### src/rtl/hazard_forward_ctrl.sv
// Hazard and forwarding controller for the five-stage MIPS core: operand forwarding,
// load-use stalls, branch flushes, memory-wait freeze and saturating event counters.
module hazard_forward_ctrl #(
  parameter int CNT_W    = 16,
  parameter int MAX_WAIT = 64
) (
  input  logic             clk,
  input  logic             rst,
  input  logic [4:0]       IF_ID_Rs,
  input  logic [4:0]       IF_ID_Rt,
  input  logic [4:0]       ID_EX_Rs,
  input  logic [4:0]       ID_EX_Rt,
  input  logic             ID_EX_MemRead,
  input  logic             EX_MEM_RegWrite,
  input  logic             MEM_WB_RegWrite,
  input  logic [4:0]       EX_MEM_Rd,
  input  logic [4:0]       MEM_WB_Rd,
  input  logic             EX_MEM_MemRead,
  input  logic             EX_MEM_MemWrite,
  input  logic             EX_MEM_BranchTaken,
  input  logic             dmem_ready,
  input  logic             cnt_clr,
  output logic [1:0]       ForwardA,
  output logic [1:0]       ForwardB,
  output logic             PCWrite,
  output logic             IF_ID_Write,
  output logic             ID_EX_Write,
  output logic             EX_MEM_Write,
  output logic             IF_ID_Flush,
  output logic             ID_EX_Bubble,
  output logic             EX_MEM_Flush,
  output logic             MEM_WB_Bubble,
  output logic             PCSrc,
  output logic [CNT_W-1:0] stall_cnt,
  output logic [CNT_W-1:0] flush_cnt,
  output logic [CNT_W-1:0] wait_cnt,
  output logic             mem_timeout,
  output logic             state
);

  localparam int TMR_W = $clog2(MAX_WAIT + 1);

  typedef enum logic {
    RUN  = 1'b0,
    WAIT = 1'b1
  } state_t;

  state_t           r_state, w_stateNext;
  logic [TMR_W-1:0] r_timer;
  logic [CNT_W-1:0] r_stallCnt, r_flushCnt, r_waitCnt;
  logic             r_timeout;

  logic w_memBusy, w_loadUse, w_freeze, w_branchEv, w_stallEv;

  // EX/MEM result is younger than MEM/WB, so it takes priority.
  function automatic logic [1:0] fwdSel(input logic [4:0] src);
    if (EX_MEM_RegWrite && EX_MEM_Rd != 5'd0 && EX_MEM_Rd == src)
      return 2'b10;
    else if (MEM_WB_RegWrite && MEM_WB_Rd != 5'd0 && MEM_WB_Rd == src)
      return 2'b01;
    else
      return 2'b00;
  endfunction

  assign ForwardA = fwdSel(ID_EX_Rs);
  assign ForwardB = fwdSel(ID_EX_Rt);

  assign w_memBusy  = (EX_MEM_MemRead | EX_MEM_MemWrite) & ~dmem_ready;
  assign w_loadUse  = ID_EX_MemRead & (ID_EX_Rt != 5'd0) &
                      ((ID_EX_Rt == IF_ID_Rs) | (ID_EX_Rt == IF_ID_Rt));
  assign w_freeze   = w_memBusy | ((r_state == WAIT) & ~dmem_ready);
  assign w_branchEv = EX_MEM_BranchTaken & ~w_freeze;
  assign w_stallEv  = w_loadUse & ~w_freeze & ~EX_MEM_BranchTaken;

  always_comb begin
    PCWrite       = 1'b1;
    IF_ID_Write   = 1'b1;
    ID_EX_Write   = 1'b1;
    EX_MEM_Write  = 1'b1;
    IF_ID_Flush   = 1'b0;
    ID_EX_Bubble  = 1'b0;
    EX_MEM_Flush  = 1'b0;
    MEM_WB_Bubble = 1'b0;
    PCSrc         = 1'b0;
    if (w_freeze) begin
      PCWrite       = 1'b0;
      IF_ID_Write   = 1'b0;
      ID_EX_Write   = 1'b0;
      EX_MEM_Write  = 1'b0;
      MEM_WB_Bubble = 1'b1;
    end else if (EX_MEM_BranchTaken) begin
      PCSrc        = 1'b1;
      IF_ID_Flush  = 1'b1;
      ID_EX_Bubble = 1'b1;
      EX_MEM_Flush = 1'b1;
    end else if (w_loadUse) begin
      PCWrite      = 1'b0;
      IF_ID_Write  = 1'b0;
      ID_EX_Bubble = 1'b1;
    end
  end

  always_comb begin
    w_stateNext = r_state;
    case (r_state)
      RUN:     if (w_memBusy) w_stateNext = WAIT;
      WAIT:    if (dmem_ready) w_stateNext = RUN;
      default: w_stateNext = RUN;
    endcase
  end

  // Every frozen cycle is a wait cycle, whether it is the RUN cycle that starts the access or a WAIT cycle.
  always_ff @(posedge clk) begin
    if (rst) begin
      r_state   <= RUN;
      r_timer   <= '0;
      r_timeout <= 1'b0;
    end else begin
      r_state <= w_stateNext;
      if (w_freeze) begin
        if (r_timer != TMR_W'(MAX_WAIT))
          r_timer <= r_timer + TMR_W'(1);
        if (r_timer >= TMR_W'(MAX_WAIT - 1))
          r_timeout <= 1'b1;
      end else if (r_state == WAIT && dmem_ready) begin
        r_timer <= '0;
      end
    end
  end

  always_ff @(posedge clk) begin
    if (rst || cnt_clr) begin
      r_stallCnt <= '0;
      r_flushCnt <= '0;
      r_waitCnt  <= '0;
    end else begin
      if (w_stallEv && !(&r_stallCnt))  r_stallCnt <= r_stallCnt + CNT_W'(1);
      if (w_branchEv && !(&r_flushCnt)) r_flushCnt <= r_flushCnt + CNT_W'(1);
      if (w_freeze && !(&r_waitCnt))    r_waitCnt  <= r_waitCnt + CNT_W'(1);
    end
  end

  assign stall_cnt   = r_stallCnt;
  assign flush_cnt   = r_flushCnt;
  assign wait_cnt    = r_waitCnt;
  assign mem_timeout = r_timeout;
  assign state       = r_state;

endmodule

### config.mk
export PLATFORM = asap7
export DESIGN_NAME = hazard_forward_ctrl
export DESIGN_NICKNAME = d
export VERILOG_FILES = /design/src/rtl/hazard_forward_ctrl.sv
export SDC_FILE = /design/constraint.sdc
export NUM_CORES = 1
export LEC_CHECK = 0
export BUFFER_PORTS_ARGS = -buffer_cell BUFx2_ASAP7_75t_R
export CORE_ASPECT_RATIO = 0.7
export CORE_MARGIN = 1.2
export CORE_UTILIZATION = 58
export CORNER = BC
export CTS_CLUSTER_SIZE = 10
export DETAILED_ROUTE_END_ITERATION = 8
export PLACE_DENSITY = 0.87
export SETUP_SLACK_MARGIN = 20.0
export SKIP_CTS_REPAIR_TIMING = 1
export SYNTH_ARGS = -nofsm -noshare
export SYNTH_HDL_FRONTEND = slang
export SYNTH_SLANG_ARGS = --single-unit
### constraint.sdc
# times in ps, capacitances in fF
create_clock -name clk -period 490 [get_ports clk]
set_input_delay 49 -clock clk [delete_from_list [all_inputs] [get_ports clk]]
set_output_delay 49 -clock clk [all_outputs]
set_load 1 [all_outputs]
==> run_results.csv, run 1 <==
group,metric,value,unit
floorplanning,start_util,60.2,%
routing,via_per_inst,7.03,
floorplanning,ios,103,
floorplanning,die_w,13.5,µm
critical_path,required,527,ps
yosys,yosys.area.top_type,"DFFHQNx1",
floorplanning,rows,28,
clock_network,max-clock-path-buffers,2,
routing,vias,3959,
critical_path,worst_path_largest_cell_delay,65,ps
finish,antenna_cells,0,
routing,wl_per_cell,1.83,µm
clock_network,clock_sinks,57,
global_route,overflow,0,
sta,maxSlewViolCount,0,
yosys,yosys_register_bits,57,
finish,seq_area,16.6,µm²
clock_network,numCtsBuffers,9,
clock_network,cts_tree,"built",
sta,tightest_slew,196,ps
finish,stdcell_count,563,
yosys,syn-num-nets,448,
global_route,grt_pass1_wl,1660,µm
floorplanning,die_area,137,µm²
placed_design,dpl.cell_count,547,
sta,max_freq,3870,MHz
clock_network,path_clk_slew,16,ps
finish,multiInputGateArea,29.3,µm²
yosys,syn_area,50.1,µm²
yosys,synth_area_leaders,"DFFHQNx1 33%, XNOR2x2 8.3%, INVx1 5.4%",
clock_network,clk_latency,46,ps
routing,drtIter0Drc,115,
status,status,"completed",
finish,fillers,444,
critical_path,path_cells,"AO21x1 > INVx1 > AOI211x1 > NAND3x1 > AND3x1",
routing,ant_nets,0,
sta,period_minus_slack,259,ps
worst_hold_path,hold_path.class,"in2reg",
placed_design,hpwl,813,µm
power_and_ir_drop,leakage,38.5,nW
sta,relSlewSlack,38.8,%
global_route,grt_pass1_vias,3738,
finish,areaGrowthSynthToFinish,19.5,%
yosys,seq_area_frac_synth,33.2,%
critical_path,crit_fanout,20,
sta,skew,3.02,ps
finish,drive_gt1_share,39.8,%
yosys,ys.warnings.count,1,
sta,fin_crit_sh,52.8,%
placed_design,port_buffers,102,
critical_path,crit_path_end_kind,"register",
critical_path,cpMaxStageDelayCell,"AOI211x1",
global_route,grt_max_degree,40,
routing,drt_wl_total,1030,µm
routing,drc_errors,0,
sta,finalSetupViolations,0,
job,maxCapViolCount,0,
clock_network,clockRootBuffer,"BUFx4",
sta,rsz0062_at_grt,"no",
yosys,synth_top_area_share,33.2,%
floorplanning,die_y,10.2,µm
yosys,ys_types,26,
yosys,synth_cells,408,
global_route,grt_usage,9.22,%
clock_network,h-tree-depth,3,
placed_design,gp_congestion,0.593,
critical_path,worstSetupPathType,"reg2reg",
yosys,syn_area_per_cell,0.123,µm²
sta,finalSetupTns,0,ps
power_and_ir_drop,irDropWorstVdd,4.16,mV
routing,drt-pass1-iter-count,4,
floorplanning,core,83.3,µm²
finish,fin_nets,542,
sta,finalHoldViolations,0,
critical_path,arrival,296,ps
critical_path,start_kind,"register",
power_and_ir_drop,powerDensity,6660,mW/mm²
critical_path,reg2reg_slack,231,ps
-- flip-flops by register name (all words and copies together) (netlist names) --
| signal | cells |
|---|---|
| mem_timeout | 1 |
| stall_cnt | 16 |
| flush_cnt | 16 |
| wait_cnt | 16 |
| r_timer | 7 |
| state | 1 |
-- layer usage --
metal | part of all wire [%] | vias up | track usage [%] | routed length (µm)
M7 | 0 | - | 0 | 0
M6 | 0 | 0 | 0 | 0
M5 | 5.8 | 0 | 3.31 | 60
M4 | 12 | 73 | 4.76 | 121
M3 | 43 | 258 | 16.1 | 439
M2 | 40 | 2044 | 21.2 | 407
M1 | - | 1584 | - | -
-- layout make-up --
type / count / share of cell area, %
well taps: 56 / 2.73
clock buffers: 14 / 3.17
inverters: 62 / 4.53
clock inverters: 2 / 0.292
repair buffers: 103 / 12.6
flip-flops and latches: 57 / 27.8
multi-input cells: 269 / 49.0
-- synthesized netlist by cell type --
| cell type | number |
|---|---|
| AO21x1 | 27 |
| XNOR2x2 | 26 |
| OR3x1 | 19 |
| NOR2x1 | 17 |
| NOR3x1 | 2 |
| BUFx2 | 20 |
| AND3x1 | 28 |
| INVx1 | 62 |
| OR5x1 | 11 |
| OA21x2 | 13 |
| OAI22x1 | 2 |
| OR2x2 | 9 |
| XOR2x2 | 10 |
| OA211x2 | 15 |
| OAI21x1 | 10 |
| AND4x1 | 5 |
| DFFHQNx1 | 57 |
| NAND3x1 | 4 |
| NAND2x1 | 22 |
| OR4x2 | 1 |
| OR4x1 | 13 |
| AO221x1 | 1 |
| AND5x1 | 5 |
| AOI211x1 | 5 |
| AOI21x1 | 15 |
| AND2x2 | 9 |
-- critical path, delay by kind of cell, from the launching register on --
kind	cells	cell delay (ps)
and+or+nand+nor	2	71
AOI/OAI and AO/OA	2	89
buffers and inverters	1	33
DFF	1	48
-- metrics by stage --
step / power [W] / cell area [µm²] / utilization, % / hold slack, ps / setup WS (ps)
final: 0.000399 / 59.9 / 71.9 / 20.6 / 231
after global placement: 0.000234 / 57.8 / 69.4 / 36.4 / 200
after floorplan: 0.000220 / 50.1 / - / 35.3 / 266
after global routing: 0.000407 / 59.9 / 71.9 / 20.2 / 220
after detailed placement: 0.000235 / 57.8 / 69.4 / 36.3 / 195
after CTS: 0.000399 / 59.9 / 71.9 / 20.2 / 235
-- worst paths after layout --
kind | start | to | cells past startpoint
max | state | stall_cnt[8] | 5
min | rst | r_timer[1] | 2
max reg2reg | state | stall_cnt[8] | 5
min reg2reg | mem_timeout | mem_timeout | 1
-- kinds of logic (layout without fill, tap and decap cells) --
| group | count (synthesis) | in the layout | synth area share (%) |
|---|---|---|---|
| AND/OR/NAND/NOR | 145 | 145 | 27.7 |
| AO/OA/AOI/OAI | 88 | 88 | 19.3 |
| buffers and inverters | 82 | 181 | 8.32 |
| flip-flops | 57 | 57 | 33.2 |
| XOR/XNOR | 36 | 36 | 11.5 |
-- power by group --
part	internal, W	switching [W]	leakage, nW
Clock	0.0000994	0.0000709	1.72
Sequential	0.000176	0.00000178	9.40
Combinational	0.0000278	0.0000226	27.4
-- layout by cell type (no fill, tap or decap), drive strengths merged --
cell type	netlist	layout
BUF	20	117
INV	62	64
DFFHQN	57	57
AND3	28	28
AO21	27	27
XNOR2	26	26
NAND2	22	22
OR3	19	19
NOR2	17	17
OA211	15	15
AOI21	15	15
OR4	14	14
OA21	13	13
OR5	11	11
XOR2	10	10
OAI21	10	10
AND2	9	9
OR2	9	9
AND4	5	5
AND5	5	5
AOI211	5	5
NAND3	4	4
NOR3	2	2
OAI22	2	2
AO221	1	1
(Power assumes the default switching activity.)
==> run 2: changes to the inputs <==
--- a/config.mk
+++ b/config.mk
@@ -5,14 +5,15 @@
 export SDC_FILE = /design/constraint.sdc
 export NUM_CORES = 1
 export LEC_CHECK = 0
+export ABC_AREA = 1
 export BUFFER_PORTS_ARGS = -buffer_cell BUFx2_ASAP7_75t_R
 export CORE_ASPECT_RATIO = 0.7
 export CORE_MARGIN = 1.2
-export CORE_UTILIZATION = 58
+export CORE_UTILIZATION = 56
 export CORNER = BC
 export CTS_CLUSTER_SIZE = 10
 export DETAILED_ROUTE_END_ITERATION = 8
-export PLACE_DENSITY = 0.87
+export PLACE_DENSITY = 0.82
 export SETUP_SLACK_MARGIN = 20.0
 export SKIP_CTS_REPAIR_TIMING = 1
 export SYNTH_ARGS = -nofsm -noshare
==> constraint.sdc (replaced) <==
# times in ps, capacitances in fF
create_clock -name clk -period 260 [get_ports clk]
set_input_delay 26 -clock clk [delete_from_list [all_inputs] [get_ports clk]]
set_output_delay 26 -clock clk [all_outputs]
set_load 1 [all_outputs]
==> run 2 against run 1 <==
Critical path depth stayed put. Die area is 23% higher. Wire length is 13% higher. Combinational power grew to 2.6 times the previous value. Clock skew is 0.52 ps lower. Register-to-register slack worse by 190 ps. Area after synthesis is 25% higher. Global-route usage is 0.52 points lower. Cell count is 17% higher. Sequential share of layout area is 4.6 points lower. Sequential power is 89% higher. Power is 98% higher. Critical endpoint is now ID_EX_Bubble. Largest power group unchanged.
==> run_results.csv, run 2 <==
group,metric,value,unit
status,status,"completed",
finish,final_common_cell,"BUFx2",
routing,drt_wl_total,1170,µm
yosys,synthArstFlopShare,0,%
clock_network,clockRootBuffer,"BUFx4",
yosys,synth_top_area_share,26.5,%
job,maxCapViolCount,0,
routing,drtIter0Drc,88,
floorplanning,die_y,11.3,µm
yosys,syn_area,62.7,µm²
clock_network,clk_latency,46,ps
critical_path,start_kind,"register",
clock_network,clock_sinks,57,
floorplanning,ios,103,
finish,stdcell_count,659,
critical_path,worstSetupPathType,"reg2out",
floorplanning,start_util,57.6,%
yosys,syn_area_per_cell,0.128,µm²
placed_design,dpl.cell_count,643,
critical_path,worst_path_largest_cell_delay,42,ps
placed_design,gp_congestion,0.544,
sta,tightest_slew,125,ps
global_route,grt_max_degree,28,
sta,finalSetupTns,0,ps
routing,drc_errors,0,
routing,drt-pass1-iter-count,4,
critical_path,cpMaxStageDelayCell,"DFFHQNx1",
sta,rsz0062_at_grt,"no",
critical_path,crit_path_end_kind,"output pin",
yosys,ys.warnings.count,1,
sta,skew,2.50,ps
critical_path,path_cells,"AO21x2 > BUFx3 > NAND2x2 > NAND2x1 > BUFx2",
routing,wl_m4,111,µm
critical_path,required,234,ps
critical_path,worstRegToRegCells,7,
yosys,synth_common_cells,"57 x DFFHQNx1, 54 x INVx1, 48 x NOR2x1",
clock_network,numCtsBuffers,9,
clock_network,h-tree-depth,3,
critical_path,crit_cells,5,
finish,areaGrowthSynthToFinish,14.8,%
clock_network,path_clk_slew,14,ps
yosys,ys_types,37,
critical_path,r2r_end,"wait_cnt[7]",
global_route,grt_usage,8.70,%
critical_path,cpLargestDelayFamily,"flip-flops",
clock_network,max-clock-path-buffers,2,
critical_path,crit_path_end,"ID_EX_Bubble",
worst_hold_path,hp-start,"rst",
sta,finalSetupViolations,0,
clock_network,cts_tree,"built",
routing,highest_layer,"M5",
critical_path,r2r_start,"wait_cnt[1]",
sta,relSlewSlack,60.9,%
placed_design,port_buffers,102,
placed_design,hpwl,941,µm
finish,antenna_cells,0,
yosys,yosysMostFrequentCell,"DFFHQNx1",
routing,route.m3.wl,527,µm
critical_path,path_buf_inv,2,
sta,fin_crit_sh,86.6,%
critical_path,arrival,199,ps
critical_path,setup.worst_path.start,"state",
yosys,yosys_register_bits,57,
power_and_ir_drop,powerDensity,11000,mW/mm²
sta,period_minus_slack,225,ps
yosys,seq_area_frac_synth,26.5,%
routing,vias,4321,
worst_hold_path,hold_path.class,"in2reg",
finish,layout_common_cells,"104 x BUFx2, 57 x DFFHQNx1, 54 x INVx1",
sta,max_freq,4440,MHz
routing,ant_nets,0,
global_route,grt_pass1_wl,1930,µm
power_and_ir_drop,irDropWorstVdd,2.78,mV
floorplanning,die_w,15.0,µm
yosys,synthFlopType,"DFFHQNx1",
floorplanning,rows,32,
global_route,overflow,0,
floorplanning,core,109,µm²
routing,drt-m2-wl,464,µm
routing,wl_per_cell,1.77,µm
yosys,syn-num-nets,531,
yosys,yosys.area.top_type,"DFFHQNx1",
sta,finalHoldViolations,0,
global_route,grt_pass1_vias,4333,
floorplanning,die_area,169,µm²
yosys,synth_cells,491,
critical_path,crit_fanout,9,
finish,drive_gt1_share,39.8,%
critical_path,reg2reg_slack,36,ps
power_and_ir_drop,leakage,45.6,nW
finish,fin_nets,631,
routing,via_per_inst,6.56,
sta,maxSlewViolCount,0,
yosys,synth_area_leaders,"DFFHQNx1 27%, AOI21x1 8.7%, XOR2x2 7.2%",
[run 2: cell count changes after synthesis, moves of 17 or more]
cell     previous run  this run
OAI21x1            10        37
NOR2x1             17        48
NAND2x1            22        44
NAND3x1             4        25
OR3x1              19         2
INVx2               0        19
XOR2x2             10        28
AOI21x1            15        47
[run 2: worst min path at each step]
stage / depth (start not counted) / slack, ps / endpoint
2_1_floorplan: 1 / 35 / flush_cnt[7]
3_3_place_gp: 1 / 36 / flush_cnt[7]
3_5_place_dp: 1 / 37 / mem_timeout
4_1_cts: 2 / -6 / mem_timeout
5_1_grt: 3 / 6 / mem_timeout
6_report: 3 / 6 / mem_timeout
[run 2: worst reg2reg max path, stage delays in order, from the launching register on]
cell and delay [ps]:
DFFHQNx1 45, NOR2x1 17, AND3x1 33, NAND2x2 17, NOR3x2 22, AOI21x1 37
AND2x2 32, NOR3x1 8
[run 2: cell families after synthesis]
family | count (synthesis) | synth area share (%)
xor+xnor | 50 | 12.8
compound gates | 106 | 19.1
flops | 57 | 26.5
simple gates | 179 | 30.8
buf+inv | 99 | 10.8
[run 2: metal layers]
| layer | vias up | GRT usage (%) |
|---|---|---|
| M3 | 237 | 16.7 |
| M5 | 0 | 3.28 |
| M7 | - | 0 |
| M2 | 2257 | 18.9 |
| M6 | 0 | 0 |
| M4 | 68 | 3.73 |
| M1 | 1759 | - |
[run 2: area by class of cell]
type,count,area [µm²]
Timing Repair Buffer,111,8.21
Fill cell,599,36.8
Sequential cell,57,16.6
Clock buffer,15,2.04
Inverter,77,3.85
Tap cell,64,1.87
Multi-Input combinational cell,335,39.3
[run 2: through the flow]
step / power (W) / util [%] / setup WS, ps / hold WS (ps) / cell area [µm²]
final: 0.000790 / 66.1 / 35.0 / 6.29 / 71.9
after floorplan: 0.000455 / - / 54.1 / 35.2 / 62.7
after detailed placement: 0.000477 / 64.1 / 34.9 / 36.5 / 69.7
after global placement: 0.000475 / 64.1 / 37.7 / 36.1 / 69.7
after CTS: 0.000794 / 66.0 / 27.7 / -5.84 / 71.8
after global routing: 0.000809 / 66.1 / 24.0 / 5.88 / 71.9
[run 2: power by group]
part           total [W]  switching, W  internal, W
Sequential      0.000336    0.00000269     0.000333
Clock           0.000324      0.000125     0.000199
Combinational   0.000130     0.0000698    0.0000605
==> run 3: changes to the inputs <==
--- a/config.mk
+++ b/config.mk
@@ -11,6 +11,7 @@
 export CORE_MARGIN = 1.2
 export CORE_UTILIZATION = 56
 export CORNER = BC
+export CTS_BUF_LIST = BUFx16f_ASAP7_75t_R
 export CTS_CLUSTER_SIZE = 10
 export DETAILED_ROUTE_END_ITERATION = 8
 export PLACE_DENSITY = 0.82
==> run 3 against run 2 <==
Die area stayed put. Combinational power about the same. Core utilization increased by 0.97 points. Sequential share of layout area is 0.33 points lower. Non-clock buffer count down 1. Critical path depth up 3. Via count about the same. Sequential power grew 1%. Register-to-register slack about the same. Sequential cell count did not move. Clock power is 49% higher. Cell area up 1.5%. Critical endpoint is now wait_cnt[3]. Largest cell class unchanged. Largest power group is now clock.
==> run_results.csv, run 3 (synthesis gave the netlist of run 2 again) <==
group,metric,value,unit
power_and_ir_drop,p_int,0.000717,W
finish,antenna_cells,0,
worst_hold_path,hp-start,"rst",
clock_network,cts_tree,"built",
job,maxCapViolCount,0,
power_and_ir_drop,p_sw,0.000236,W
global_route,overflow,0,
finish,layout_common_cells,"102 x BUFx2, 57 x DFFHQNx1, 55 x INVx1",
global_route,grt_pass1_vias,4346,
routing,drtIter0Drc,96,
sta,rsz0062_at_grt,"no",
critical_path,worstSetupPathType,"reg2reg",
sta,finalHoldViolations,0,
routing,vias,4319,
critical_path,crit_fanout,12,
floorplanning,core,109,µm²
routing,ant_nets,0,
global_route,grt_usage,8.82,%
routing,via_per_inst,6.56,
finish,final_common_cell,"BUFx2",
power_and_ir_drop,seqPwrFrac,35.7,%
power_and_ir_drop,irDropWorstVdd,4.86,mV
floorplanning,start_util,57.6,%
global_route,grt-busiest-layer,"M2",
floorplanning,die_area,169,µm²
sta,holdWs,4.89,ps
power_and_ir_drop,leakage,46.9,nW
floorplanning,die_y,11.3,µm
critical_path,r2r_start,"wait_cnt[1]",
routing,drt_wl_total,1180,µm
routing,wl_per_cell,1.79,µm
sta,finalSetupTns,0,ps
finish,drive_gt1_share,39.4,%
critical_path,start_kind,"register",
clock_network,clk_latency,37,ps
sta,fin_crit_sh,86.3,%
placed_design,gp_congestion,0.544,
power_and_ir_drop,comb_power_share,13.6,%
clock_network,clock_sinks,57,
floorplanning,rows,32,
sta,finalSetupViolations,0,
clock_network,numCtsBuffers,9,
global_route,grt_pass1_wl,1940,µm
global_route,use_m3,16.9,%
clock_network,clockRootBuffer,"BUFx16f",
routing,drt-pass1-iter-count,5,
placed_design,dpl.cell_count,643,
floorplanning,die_w,15.0,µm
power_and_ir_drop,p_clk_share,50.7,%
placed_design,hpwl,941,µm
sta,maxSlewViolCount,0,
finish,final_core_util,67.1,%
placed_design,port_buffers,102,
finish,areaGrowthSynthToFinish,16.4,%
critical_path,required,287,ps
worst_hold_path,hold_path.class,"in2reg",
sta,relSlewSlack,61.3,%
global_route,m2_usage,19.1,%
critical_path,crit_path_end_kind,"register",
clock_network,path_clk_slew,8,ps
sta,max_freq,4460,MHz
clock_network,h-tree-depth,3,
routing,drc_errors,0,
power_and_ir_drop,power.total,0.000953,W
sta,tightest_slew,124,ps
critical_path,setup.worst_path.start,"wait_cnt[1]",
sta,skew,3.81,ps
sta,period_minus_slack,224,ps
finish,fin_nets,630,
power_and_ir_drop,powerDensity,13100,mW/mm²
status,status,"completed",
clock_network,max-clock-path-buffers,2,
floorplanning,ios,103,
finish,stdcell_count,658,
global_route,globalRoutem4Util,3.52,%
global_route,grt_max_degree,28,
critical_path,arrival,251,ps
power_and_ir_drop,switching_share,24.7,%
run 3: cell types whose count changed in the layout (fill, tap and decap cells not counted), sizes merged:
cell / delta
INV: +6
BUF: -7
run 3: path summary, 6_finish.rpt:
| path | endpoint | slack (ps) | cells after the start |
|---|---|---|---|
| worst max register to register | wait_cnt[3] | 36 | 8 |
| worst min register to register | flush_cnt[15] | 36 | 1 |
| worst min-delay path | mem_timeout | 5 | 2 |
| worst max-delay path | wait_cnt[3] | 36 | 8 |
run 3: metrics by stage:
step | worst slack, ps | area [µm²]
6_report | 35.6 | 73.0
5_1_grt | 25.4 | 73.0
4_1_cts | 37.0 | 73.0
3_5_place_dp | 34.9 | 69.7
3_3_place_gp | 37.7 | 69.7
2_1_floorplan | 54.1 | 62.7
run 3: power by group through the flow:
| stage | Combinational, W | Clock [W] | Sequential, W |
|---|---|---|---|
| finish | 0.000130 | 0.000483 | 0.000340 |
| global route | 0.000136 | 0.000498 | 0.000340 |
| CTS | 0.000130 | 0.000486 | 0.000340 |
| detailed placement | 0.000130 | 0 | 0.000347 |
| global placement | 0.000128 | 0 | 0.000347 |
| floorplan | 0.000109 | 0 | 0.000347 |
run 3: cell type report:
class                      count  area [µm²]
clock inverter                 6       0.335
tap                           64        1.87
sequential                    57        16.6
timing repair buffer         110        8.14
fill                         583        35.8
inverter                      77        3.85
multi-input combinational    335        39.3
clock buffer                   9        2.89
run 3: worst max-delay path, cell delays in order, from the launching register on:
cell      delay, ps
DFFHQNx1         43
NOR2x1           17
AND3x1           32
NAND2x2          17
NOR3x2           21
AOI21x1          37
NAND2x1          25
NAND2x1          10
NOR2x1            8
run 3: layer usage:
layer	part of all wire, %	routed length (µm)	up-vias
M1	-	-	1758
M2	40	470	2292
M3	46	539	202
M4	8.8	103	67
M5	5.4	64	0
M6	0	0	0
M7	0	0	-
